==> config.mk <==
export PLATFORM = asap7
export DESIGN_NAME = mem_stage_seq
export DESIGN_NICKNAME = d
export VERILOG_FILES = /design/src/rtl/mem_stage_seq.sv
export SDC_FILE = /design/constraint.sdc
export NUM_CORES = 1
export LEC_CHECK = 0
export ABC_AREA = 1
export BUFFER_PORTS_ARGS = -buffer_cell BUFx3_ASAP7_75t_R
export CORE_UTILIZATION = 55
export CORNER = TC
export CTS_BUF_LIST = BUFx2_ASAP7_75t_R BUFx4_ASAP7_75t_R BUFx8_ASAP7_75t_R
export CTS_CLUSTER_DIAMETER = 15
export DETAILED_ROUTE_END_ITERATION = 10
export PLACE_DENSITY = 0.79
export SLEW_MARGIN = 10
export SYNTH_ARGS = -nofsm -noshare
export SYNTH_HDL_FRONTEND = slang
export SYNTH_SLANG_ARGS = --single-unit
==> constraint.sdc <==
# times in ps, capacitances in fF
create_clock -name CLK -period 740 [get_ports CLK]
set_clock_uncertainty 15 [all_clocks]
set_input_delay 37 -clock CLK [delete_from_list [all_inputs] [get_ports CLK]]
set_output_delay 37 -clock CLK [all_outputs]
set_load 3 [all_outputs]
==> src/rtl/mem_stage_seq.sv <==
`default_nettype none
// ============================================================================
// Module   : mem_stage_seq
// Brief    : Sequenced scalar/vector load-store engine between the EX/MEM and
//            MEM/WB pipe registers and a byte-wide data memory.
// Revision : 1.0 - initial release
// ============================================================================
module mem_stage_seq #(
    parameter int L = 8,
    parameter int V = 20,
    parameter int A = 32,
    parameter int S = 8
) (
    input  logic                    CLK,
    input  logic                    RST,
    input  logic                    start_i,
    input  logic                    op_vec_i,
    input  logic                    write_i,
    input  logic [A-1:0]            base_addr_i,
    input  logic [S-1:0]            stride_i,
    input  logic [$clog2(V+1)-1:0]  vlen_i,
    input  logic [V-1:0]            mask_i,
    input  logic [V*L-1:0]          wdata_v_i,
    input  logic [L-1:0]            wdata_s_i,
    output logic                    mem_en_o,
    output logic                    mem_we_o,
    output logic [A-1:0]            mem_addr_o,
    output logic [L-1:0]            mem_wdata_o,
    input  logic                    mem_gnt_i,
    input  logic [L-1:0]            mem_rdata_i,
    output logic                    busy_o,
    output logic                    done_o,
    output logic [V*L-1:0]          rdata_v_o,
    output logic [L-1:0]            rdata_s_o
);

    localparam int VW = $clog2(V + 1);
    localparam int KW = (V > 1) ? $clog2(V) : 1;

    typedef enum logic [1:0] {
        ST_IDLE  = 2'd0,
        ST_ISSUE = 2'd1,
        ST_DRAIN = 2'd2,
        ST_DONE  = 2'd3
    } state_t;

    state_t          r_state;
    logic            r_vec;
    logic            r_we;
    logic [A-1:0]    r_acc;
    logic [S-1:0]    r_stride;
    logic [VW-1:0]   r_vlen;
    logic [VW-1:0]   r_k;
    logic [V-1:0]    r_mask;
    logic [V*L-1:0]  r_wdata;
    logic            r_rd_pend;
    logic [KW-1:0]   r_rd_lane;
    logic [L-1:0]    r_rdata_s;

    logic [KW-1:0]   w_idx;
    logic            w_active;
    logic            w_adv;
    logic            w_last;
    logic            w_rd_gnt;
    logic            w_clr_v;
    logic            w_clr_s;
    logic [A-1:0]    w_stride_ext;
    logic [L-1:0]    w_wlane [V];

    assign w_idx        = r_k[KW-1:0];
    assign w_stride_ext = {{(A-S){r_stride[S-1]}}, r_stride};
    assign w_active     = (r_state == ST_ISSUE) && (r_vlen != '0) && r_mask[w_idx];
    assign w_adv        = (r_state == ST_ISSUE) && (!w_active || mem_gnt_i);
    assign w_last       = (r_k == r_vlen - VW'(1));
    assign w_rd_gnt     = w_active && mem_gnt_i && !r_we;
    assign w_clr_v      = (r_state == ST_IDLE) && start_i && op_vec_i && !write_i;
    assign w_clr_s      = (r_state == ST_IDLE) && start_i && !op_vec_i && !write_i;

    assign mem_en_o    = w_active;
    assign mem_we_o    = w_active && r_we;
    assign mem_addr_o  = w_active ? r_acc : '0;
    assign mem_wdata_o = w_active ? w_wlane[w_idx] : '0;
    assign busy_o      = (r_state == ST_ISSUE) || (r_state == ST_DRAIN);
    assign done_o      = (r_state == ST_DONE);
    assign rdata_s_o   = r_rdata_s;

    // Per-lane write-byte view and vector result register
    for (genvar g = 0; g < V; g++) begin : g_lane
        logic [L-1:0] r_rdata;

        assign w_wlane[g] = r_wdata[g*L +: L];

        always_ff @(posedge CLK or negedge RST) begin
            if (!RST) begin
                r_rdata <= '0;
            end else if (w_clr_v) begin
                r_rdata <= '0;
            end else if (r_rd_pend && r_vec && (r_rd_lane == KW'(g))) begin
                r_rdata <= mem_rdata_i;
            end
        end

        assign rdata_v_o[g*L +: L] = r_rdata;
    end

    // A scalar op is run as a one-lane vector op with lane 0 always enabled
    always_ff @(posedge CLK or negedge RST) begin
        if (!RST) begin
            r_state   <= ST_IDLE;
            r_vec     <= 1'b0;
            r_we      <= 1'b0;
            r_acc     <= '0;
            r_stride  <= '0;
            r_vlen    <= '0;
            r_k       <= '0;
            r_mask    <= '0;
            r_wdata   <= '0;
            r_rd_pend <= 1'b0;
            r_rd_lane <= '0;
            r_rdata_s <= '0;
        end else begin
            // Read data returns one cycle after the grant, overlapping the next issue
            r_rd_pend <= w_rd_gnt;
            r_rd_lane <= w_idx;
            if (r_rd_pend && !r_vec) begin
                r_rdata_s <= mem_rdata_i;
            end

            case (r_state)
                ST_IDLE: begin
                    if (start_i) begin
                        r_vec    <= op_vec_i;
                        r_we     <= write_i;
                        r_acc    <= base_addr_i;
                        r_stride <= stride_i;
                        r_k      <= '0;
                        if (op_vec_i) begin
                            r_vlen  <= (vlen_i > VW'(V)) ? VW'(V) : vlen_i;
                            r_mask  <= mask_i;
                            r_wdata <= wdata_v_i;
                        end else begin
                            r_vlen  <= VW'(1);
                            r_mask  <= V'(1);
                            r_wdata <= {{(V*L-L){1'b0}}, wdata_s_i};
                        end
                        if (w_clr_s) begin
                            r_rdata_s <= '0;
                        end
                        r_state <= ST_ISSUE;
                    end
                end
                ST_ISSUE: begin
                    if (r_vlen == '0) begin
                        r_state <= ST_DONE;
                    end else if (w_adv) begin
                        r_k   <= r_k + VW'(1);
                        r_acc <= r_acc + w_stride_ext;
                        if (w_last) begin
                            r_state <= r_we ? ST_DONE : ST_DRAIN;
                        end
                    end
                end
                ST_DRAIN: r_state <= ST_DONE;
                ST_DONE:  r_state <= ST_IDLE;
                default:  r_state <= ST_IDLE;
            endcase
        end
    end

endmodule
`default_nettype wire

==> results of run 1 <==
## stage by stage
stage	area (um2)	hold WS, ps	total power, mW	utilization, %
floorplan	355	0.837	3.06	-
global placement	391	34.9	3.49	64.4
detailed placement	391	33.7	3.53	64.4
CTS	456	-27.0	4.31	75.0
global route	467	-2.35	4.56	76.8
finish	467	-1.69	4.46	76.8
## placed cells by master (no fill, tap or decap), types with 2 or more instances in the layout
| cell type | n |
|---|---|
| BUFx2_ASAP7_75t_R | 857 |
| INVx1_ASAP7_75t_R | 493 |
| BUFx3_ASAP7_75t_R | 472 |
| DFFASRHQNx1_ASAP7_75t_R | 408 |
| TIEHIx1_ASAP7_75t_R | 408 |
| AO21x1_ASAP7_75t_R | 285 |
| NOR2x1_ASAP7_75t_R | 236 |
| AO22x1_ASAP7_75t_R | 179 |
| OAI21x1_ASAP7_75t_R | 163 |
| AND2x2_ASAP7_75t_R | 118 |
| NAND2x1_ASAP7_75t_R | 112 |
| AOI21x1_ASAP7_75t_R | 95 |
| OA21x2_ASAP7_75t_R | 82 |
| BUFx8_ASAP7_75t_R | 67 |
| XOR2x2_ASAP7_75t_R | 38 |
| AOI22x1_ASAP7_75t_R | 24 |
| XNOR2x2_ASAP7_75t_R | 22 |
| OR3x1_ASAP7_75t_R | 20 |
| INVx2_ASAP7_75t_R | 12 |
| AND3x1_ASAP7_75t_R | 9 |
| OA211x2_ASAP7_75t_R | 8 |
| AO221x1_ASAP7_75t_R | 8 |
| AND5x1_ASAP7_75t_R | 8 |
| INVx3_ASAP7_75t_R | 6 |
| BUFx6f_ASAP7_75t_R | 4 |
| OAI22x1_ASAP7_75t_R | 3 |
| OR2x2_ASAP7_75t_R | 3 |
| NOR2x2_ASAP7_75t_R | 2 |
| NAND3x1_ASAP7_75t_R | 2 |
| NAND2x2_ASAP7_75t_R | 2 |
| NOR3x1_ASAP7_75t_R | 2 |
| OA22x2_ASAP7_75t_R | 2 |
| AO32x1_ASAP7_75t_R | 2 |
## cells by family after synthesis
group                      count (synthesis)  share of synthesized area, %
AOI/OAI and AO/OA                        853                          27.8
other                                      1                        0.0130
adders and majority gates                  1                        0.0605
and+or+nand+nor                          515                          13.6
xor gates and xnor gates                  60                          2.85
DFF                                      408                          45.8
buffers and inverters                    643                          9.88
## metal layers
metal / GRT usage [%] / vias up / wire [um]
M1: - / 10900 / -
M2: 37.0 / 16300 / 2950
M3: 36.1 / 3817 / 5700
M4: 5.71 / 751 / 1990
M5: 6.11 / 14 / 949
M6: 0.0616 / 4 / 9
M7: 0.110 / - / 8
## path summary, 6_finish.rpt
check / to / startpoint / depth (start not counted)
hold / removal: g_lane[8].r_rdata[6] / RST / 5
min in group CLK: r_wdata[34] / wdata_v_i[34] / 5
setup reg to reg: r_acc[16] / r_k[0] / 12
setup / recovery: mem_addr_o[5] / r_k[3] / 10
hold reg to reg: r_vlen[2] / r_vlen[2] / 1
max in group asynchronous: r_acc[3] / RST / 5
## power by group through the flow
stage          logic (mW)  clock network, mW  registers, mW
4_1_cts              2.55              0.562           1.20
3_3_place_gp         2.28                  0           1.21
6_report             2.66              0.577           1.22
3_5_place_dp         2.32                  0           1.21
2_1_floorplan        1.90                  0           1.16
5_1_grt              2.74              0.592           1.23
## final cells by class
class | count | area share (%)
Clock buffer | 76 | 2.63
Clock inverter | 13 | 0.247
Inverter | 500 | 4.71
Multi-Input combinational cell | 1429 | 32.0
Sequential cell | 408 | 33.1
Tap cell | 182 | 1.14
Tie cell | 408 | 3.82
Timing Repair Buffer | 1325 | 22.3
## registers in the layout (all words and copies together), names as in the netlist
register	cells
r_wdata	160
r_acc	32
r_vec	1
r_stride	8
r_rd_pend	1
r_we	1
r_k	5
r_rd_lane	5
r_mask	20
rdata_s_o	8
g_lane.r_rdata	160
r_vlen	5
r_state	2
## worst register-to-register path, stage by stage, from the launching register on
cell and delay (ps):
DFFASRHQNx1_ASAP7_75t_R 65, BUFx3_ASAP7_75t_R 89, NOR2x2_ASAP7_75t_R 56, INVx2_ASAP7_75t_R 37, OAI22x1_ASAP7_75t_R 22, OAI21x1_ASAP7_75t_R 17, NAND2x1_ASAP7_75t_R 13, OAI21x1_ASAP7_75t_R 15
AOI21x1_ASAP7_75t_R 23, AOI21x1_ASAP7_75t_R 29, NAND2x2_ASAP7_75t_R 82, OAI21x1_ASAP7_75t_R 62, BUFx2_ASAP7_75t_R 27
==> implementation parameters, run 1 <==
Parameter                              Value

Synthesis
  Syn_area_per_cell    around 0.14 um2
  Share of synthesized registers carrying an async set or reset    100%
  Portion of synthesized cell area occupied by the leading cell type    45.8%
  Number of warning messages in the yosys log    1
  Top_reg_cell synth    DFFASRHQNx1_ASAP7_75t_R
  Sequential element share of the synthesized area    45.8%
  Most instantiated cells after synthesis    INVx1_ASAP7_75t_R, DFFASRHQNx1_ASAP7_75t_R, AO21x1_ASAP7_75t_R, NOR2x1_ASAP7_75t_R, AO22x1_ASAP7_75t_R
  Most common cell in the netlist    INVx1_ASAP7_75t_R
  Largest cells by area after synthesis    DFFASRHQNx1_ASAP7_75t_R, AO21x1_ASAP7_75t_R, AO22x1_ASAP7_75t_R, INVx1_ASAP7_75t_R, NOR2x1_ASAP7_75t_R
  Library cells used by synthesis    35
  Register bit total from synthesis    just over 400
  Total standard cell area after synthesis    337 um2
  Cell type contributing the most total cell area after synthesis    DFFASRHQNx1_ASAP7_75t_R
  Synth Instances    roughly 2500

Worst setup path
  Endpoint kind of the worst setup timing path    primary output
  Flop2flop setup slack    around 170 ps
  Critical path's top delay family    buffers and inverters
  Critical Path RT    about 690 ps
  Critical path, cell by cell    INVx2 -> NOR2x1 -> INVx1 -> AOI21x1 -> NOR2x1 -> AOI21x1 -> OAI21x1 -> BUFx3 -> NOR2x1 -> BUFx3
  Cell with the most instances on the worst path    NOR2x1_ASAP7_75t_R
  CP Launch Type    flop
  Crit path largest cell delay    90 ps
  Worst path slowest cell    DFFASRHQNx1_ASAP7_75t_R
  Arrival time reported for the critical path endpoint    606 ps
  Category of the critical setup timing path    reg2out
  Buf/Inv on CP    4
  Crit path max fanout    33

Die
  Count of boundary I/O pins    approximately 460
  Starting density of the core    55.5%
  Chip height    26.8 um
  Total Die Area    ~720 um2
  Horizontal extent of the die    between 20 and 30 um
  Placement Rows    91
  Placeable core region    608 um2

STA
  Final Hold Slack    -1.69 ps
  Final count of negative-setup-slack endpoints    0
  Worst rel slew slack    -70.8%
  Final period util    about nine tenths
  Final max-slew violation count    between 200 and 300
  Final Hold Vio Count    2
  Setup ws final    81.6 ps
  Setup repair after global routing missed its margin    false
  Transition time at the pin with the least slew margin    about 550 ps
  Final sum of negative setup slack    0 ps
  Shortest period the worst path allows    between 600 and 700 ps
  Peak Freq    1520 MHz

Hold path
  Type of the most critical hold path    in2async

Power and ir drop
  Max IR drop VDD    about 3.2 mV
  Internal Dissipation    2.49 mW
  Logic gate share of total power    between 50% and 60%
  Portion of total power attributed to sequential cells    27.4%
  Fraction of power consumed by the clock network    12.9%
  Sw power    1.97 mW
  Switching share of total power    roughly 44%
  Power per unit of standard cell area    9560 nW/um2
  Static leakage    340 nW

Placed design
  # port buffers    approximately 460
  Routability congestion estimate from global placement    0.625
  Placed Cells    roughly 3400
  Setup slack at placement    between 200 and 250 ps
  Post-DP HPWL    between 6000 and 7000 um

Global routing
  Remaining global-route overflow    0
  Global-route wire length before repair    around 16000 um
  Pin count of the biggest net entering global routing    185
  GRT Util Overall    around 17%
  Vias in the first global route    28200

Final layout
  Number of standard cells in the final layout excluding fillers    between 4000 and 5000
  Share of post-route cells with drive strength above 1    between 40% and 50%
  Number of nets in the layout    4369
  Area added between synthesis and finish    38.3%
  Footprint of the multi-input gates    about 150 um2
  Count of fill cells added during filler insertion    2512
  Ant diodes    0
  Area used by sequential logic in the layout    155 um2

Route
  Post-Route WL    between 10000 and 15000 um
  Final ANT Viol Nets    0
  Number of DRC markers after the initial detailed-route iteration    about 1000
  Vias after detailed routing    between 30000 and 40000
  Average vias per placed instance    roughly 7.3
  Residual DRC count    0
  WL/cell    about 2.7 um
  Iteration count of the initial detailed-routing pass    5

Status
  Run status    finished, violations left
  Violations in the final reports    negative hold slack, max-slew violations

Clocking
  Insertion delay to the later sink of the worst-skew pair    approximately 95 ps
  Clock tree from TritonCTS    built
  CTS root buffer    BUFx8_ASAP7_75t_R
  Number of sinks on the clock net    between 400 and 500
  Number of levels the H-tree was split into    2
  Number of hold-repair buffers added at the cts stage    700
  Number of buffers created by CTS    49
  Clock Pin Slew Worst Setup and Hold Paths    between 15 and 20 ps
  Setup fix buffers added after clock tree synthesis    0
  Worst-case clock buffer depth    3

Flow run
  Max-capacitance violation count    0
No activity file was read; power rests on OpenSTA's default activity.
==> run 2, diff against run 1 <==
==> constraint.sdc (replaced) <==
# times in ps, capacitances in fF
create_clock -name CLK -period 766 [get_ports CLK]
set_clock_uncertainty 15 [all_clocks]
set_input_delay 38.3 -clock CLK [delete_from_list [all_inputs] [get_ports CLK]]
set_output_delay 38.3 -clock CLK [all_outputs]
set_load 3 [all_outputs]
==> implementation parameters, run 2 (same netlist as run 1, synthesis figures left out) <==
Parameter                              Value

Status
  Run status    finished, violations left (unchanged)
  Violations in the final reports    max-slew violations (was negative hold slack, max-slew violations)

Hold path
  Type of the most critical hold path    in2reg (was in2async)
  Hold depth    5

Worst setup path
  Endpoint kind of the worst setup timing path    primary output (unchanged)
  Arrival time reported for the critical path endpoint    651 ps (was 606 ps)
  CP Launch Type    flop (unchanged)
  Crit path max fanout    56 (was 33)
  Length in cells of the worst reg-to-reg path    11 (was 12)
  Category of the critical setup timing path    reg2out (unchanged)
  Critical Path RT    713 ps (was 688 ps)

Final layout
  Area used by sequential logic in the layout    155 um2 (unchanged)
  Ant diodes    0 (unchanged)
  Count of fill cells added during filler insertion    2508 (was 2512)
  Share of post-route cells with drive strength above 1    39.8% (was 40.9%)
  Number of standard cells in the final layout excluding fillers    4267 (was 4341)
  Most frequent standard cell in the layout excluding fill and tap cells    BUFx2_ASAP7_75t_R (unchanged)
  Footprint of the multi-input gates    149 um2 (unchanged)
  Biggest regs    g_lane.r_rdata x160, r_wdata x160, r_acc x32 (unchanged)
  Area added between synthesis and finish    36.8% (was 38.3%)
  Number of nets in the layout    4302 (was 4369)
  Commonest cells after routing, fill and taps aside    BUFx2_ASAP7_75t_R, INVx1_ASAP7_75t_R, BUFx3_ASAP7_75t_R, DFFASRHQNx1_ASAP7_75t_R, TIEHIx1_ASAP7_75t_R (unchanged)

Power and ir drop
  Sw power    1.86 mW (was 1.97 mW)
  Static leakage    335 nW (was 340 nW)
  Logic gate share of total power    59.7% (about the same)
  Internal Dissipation    2.37 mW (was 2.49 mW)
  Max IR drop VDD    3.51 mV (was 3.19 mV)
  Switching share of total power    44.0% (was 44.1%)
  Portion of total power attributed to sequential cells    27.8% (was 27.4%)
  Power per unit of standard cell area    9170 nW/um2 (was 9560 nW/um2)
  Fraction of power consumed by the clock network    12.5% (was 12.9%)

STA
  Final sum of negative setup slack    0 ps (unchanged)
  Final max-slew violation count    46 (was 255)
  Final Hold Vio Count    0 (was 2)
  Shortest period the worst path allows    705 ps
  Final count of negative-setup-slack endpoints    0 (unchanged)
  Peak Freq    around 1400 MHz
  Final period util    92.0%
  Transition time at the pin with the least slew margin    349 ps (was 546 ps)
  Setup ws final    61.5 ps (was 81.6 ps)
  Setup repair after global routing missed its margin    false (unchanged)
  Worst rel slew slack    -9.14% (was -70.8%)

Flow run
  Max-capacitance violation count    0 (unchanged)

Route
  Wl on M2    2910 um (was 2950 um)
  Vias after detailed routing    30800 (was 31800)
  Number of DRC markers after the initial detailed-route iteration    913 (was 1016)
  Average vias per placed instance    7.23 (was 7.32)
  Residual DRC count    0 (unchanged)
  Routed M3 length    5450 um (was 5700 um)
  Iteration count of the initial detailed-routing pass    4 (was 5)
  M4 Wirelength    1860 um (was 1990 um)
  Final ANT Viol Nets    0 (unchanged)
  Post-Route WL    10900 um (was 11600 um)
  WL/cell    2.57 um (was 2.67 um)

Global routing
  GRT Util Overall    16.9% (was 17.3%)
  Vias in the first global route    28000 (was 28200)
  Remaining global-route overflow    0 (unchanged)
  Pin count of the biggest net entering global routing    185 (unchanged)
  Global-route wire length before repair    15200 um (was 15500 um)

Clocking
  CTS root buffer    BUFx8_ASAP7_75t_R (unchanged)
  Insertion delay to the later sink of the worst-skew pair    96 ps (was 95 ps)
  Clock tree from TritonCTS    built (unchanged)
  Worst-case clock buffer depth    3 (unchanged)
  Clock Pin Slew Worst Setup and Hold Paths    19 ps (was 16 ps)
  Number of buffers created by CTS    50 (was 49)
  Number of levels the H-tree was split into    2 (unchanged)
  Number of sinks on the clock net    408 (unchanged)

Placed design
  Post-DP HPWL    6490 um (was 6590 um)
  Routability congestion estimate from global placement    0.631 (was 0.625)
  Placed Cells    3401 (was 3404)
  # port buffers    458 (unchanged)
  Setup slack at placement    148 ps (was 210 ps)

Die
  Placement Rows    91 (unchanged)
  Total Die Area    717 um2 (unchanged)
  Starting density of the core    55.5% (unchanged)
  Placeable core region    608 um2 (unchanged)
  Chip height    26.8 um (unchanged)
  Horizontal extent of the die    26.8 um (unchanged)
  Count of boundary I/O pins    459 (unchanged)
==> run 2: changes by cell type in the layout (fill, tap and decap cells not counted), moves of 2 or more <==
cell / delta
BUFx2_ASAP7_75t_R: -66
BUFx24_ASAP7_75t_R: +2
BUFx3_ASAP7_75t_R: -4
BUFx8_ASAP7_75t_R: -5
INVx3_ASAP7_75t_R: -2
==> run 2: timing repair <==
action	CTS	global route
hold buffers	698	83
endpoints found under the hold margin	395	97
setup buffers	0	0
==> run 2: path summary, 6_finish.rpt <==
kind                                startpoint                   end  slack (ps)
worst max-delay path                    r_k[0]        mem_addr_o[16]          61
worst min-delay path            wdata_v_i[122]          r_wdata[122]           1
worst min register to register       r_vlen[2]             r_vlen[2]          47
min in group asynchronous                  RST  g_lane[8].r_rdata[6]           5
max in group asynchronous                  RST              r_acc[3]         571
worst max register to register          r_k[0]             r_acc[10]          87
==> run 2: worst max-delay path, stage by stage, from the launching register on <==
cell and delay [ps]:
DFFASRHQNx1_ASAP7_75t_R 65, BUFx3_ASAP7_75t_R 76, NOR2x2_ASAP7_75t_R 127, AOI22x1_ASAP7_75t_R 33, INVx1_ASAP7_75t_R 17, OAI21x1_ASAP7_75t_R 19
INVx1_ASAP7_75t_R 15, OAI21x1_ASAP7_75t_R 50, BUFx6f_ASAP7_75t_R 51, NOR2x1_ASAP7_75t_R 23, BUFx3_ASAP7_75t_R 26
==> run 2: layer usage <==
metal	part of all wire [%]	up-vias	track usage, %
M7	0.018	-	0
M6	0.091	2	0
M5	6.5	6	5.32
M4	17	616	5.49
M3	50	3579	35.3
M2	27	15900	36.6
M1	-	10700	-
==> run 2: through the flow <==
step / hold WS [ps] / cell area [um2] / utilization (%) / power (mW)
finish: 1.46 / 461 / 75.9 / 4.23
global route: -2.41 / 461 / 75.9 / 4.34
CTS: -4.83 / 455 / 74.8 / 4.11
detailed placement: 43.7 / 391 / 64.4 / 3.40
global placement: 43.6 / 391 / 64.4 / 3.36
floorplan: 2.14 / 355 / - / 2.96
==> run 2: power by group through the flow <==
stage                     clock, mW  combinational [mW]  sequential (mW)
after floorplan                   0                1.84             1.12
after global placement            0                2.20             1.17
after detailed placement          0                2.23             1.17
after CTS                     0.518                2.44             1.16
after global routing          0.547                2.60             1.19
final                         0.530                2.52             1.18
==> run 2: layout make-up <==
type / instances / share of cell area [%]
clock buffers: 72 / 2.49
clock inverters: 11 / 0.221
flip-flops and latches: 408 / 33.5
tie cells: 408 / 3.87
repair buffers: 1257 / 21.6
inverters: 500 / 4.76
well taps: 182 / 1.15
multi-input cells: 1429 / 32.4
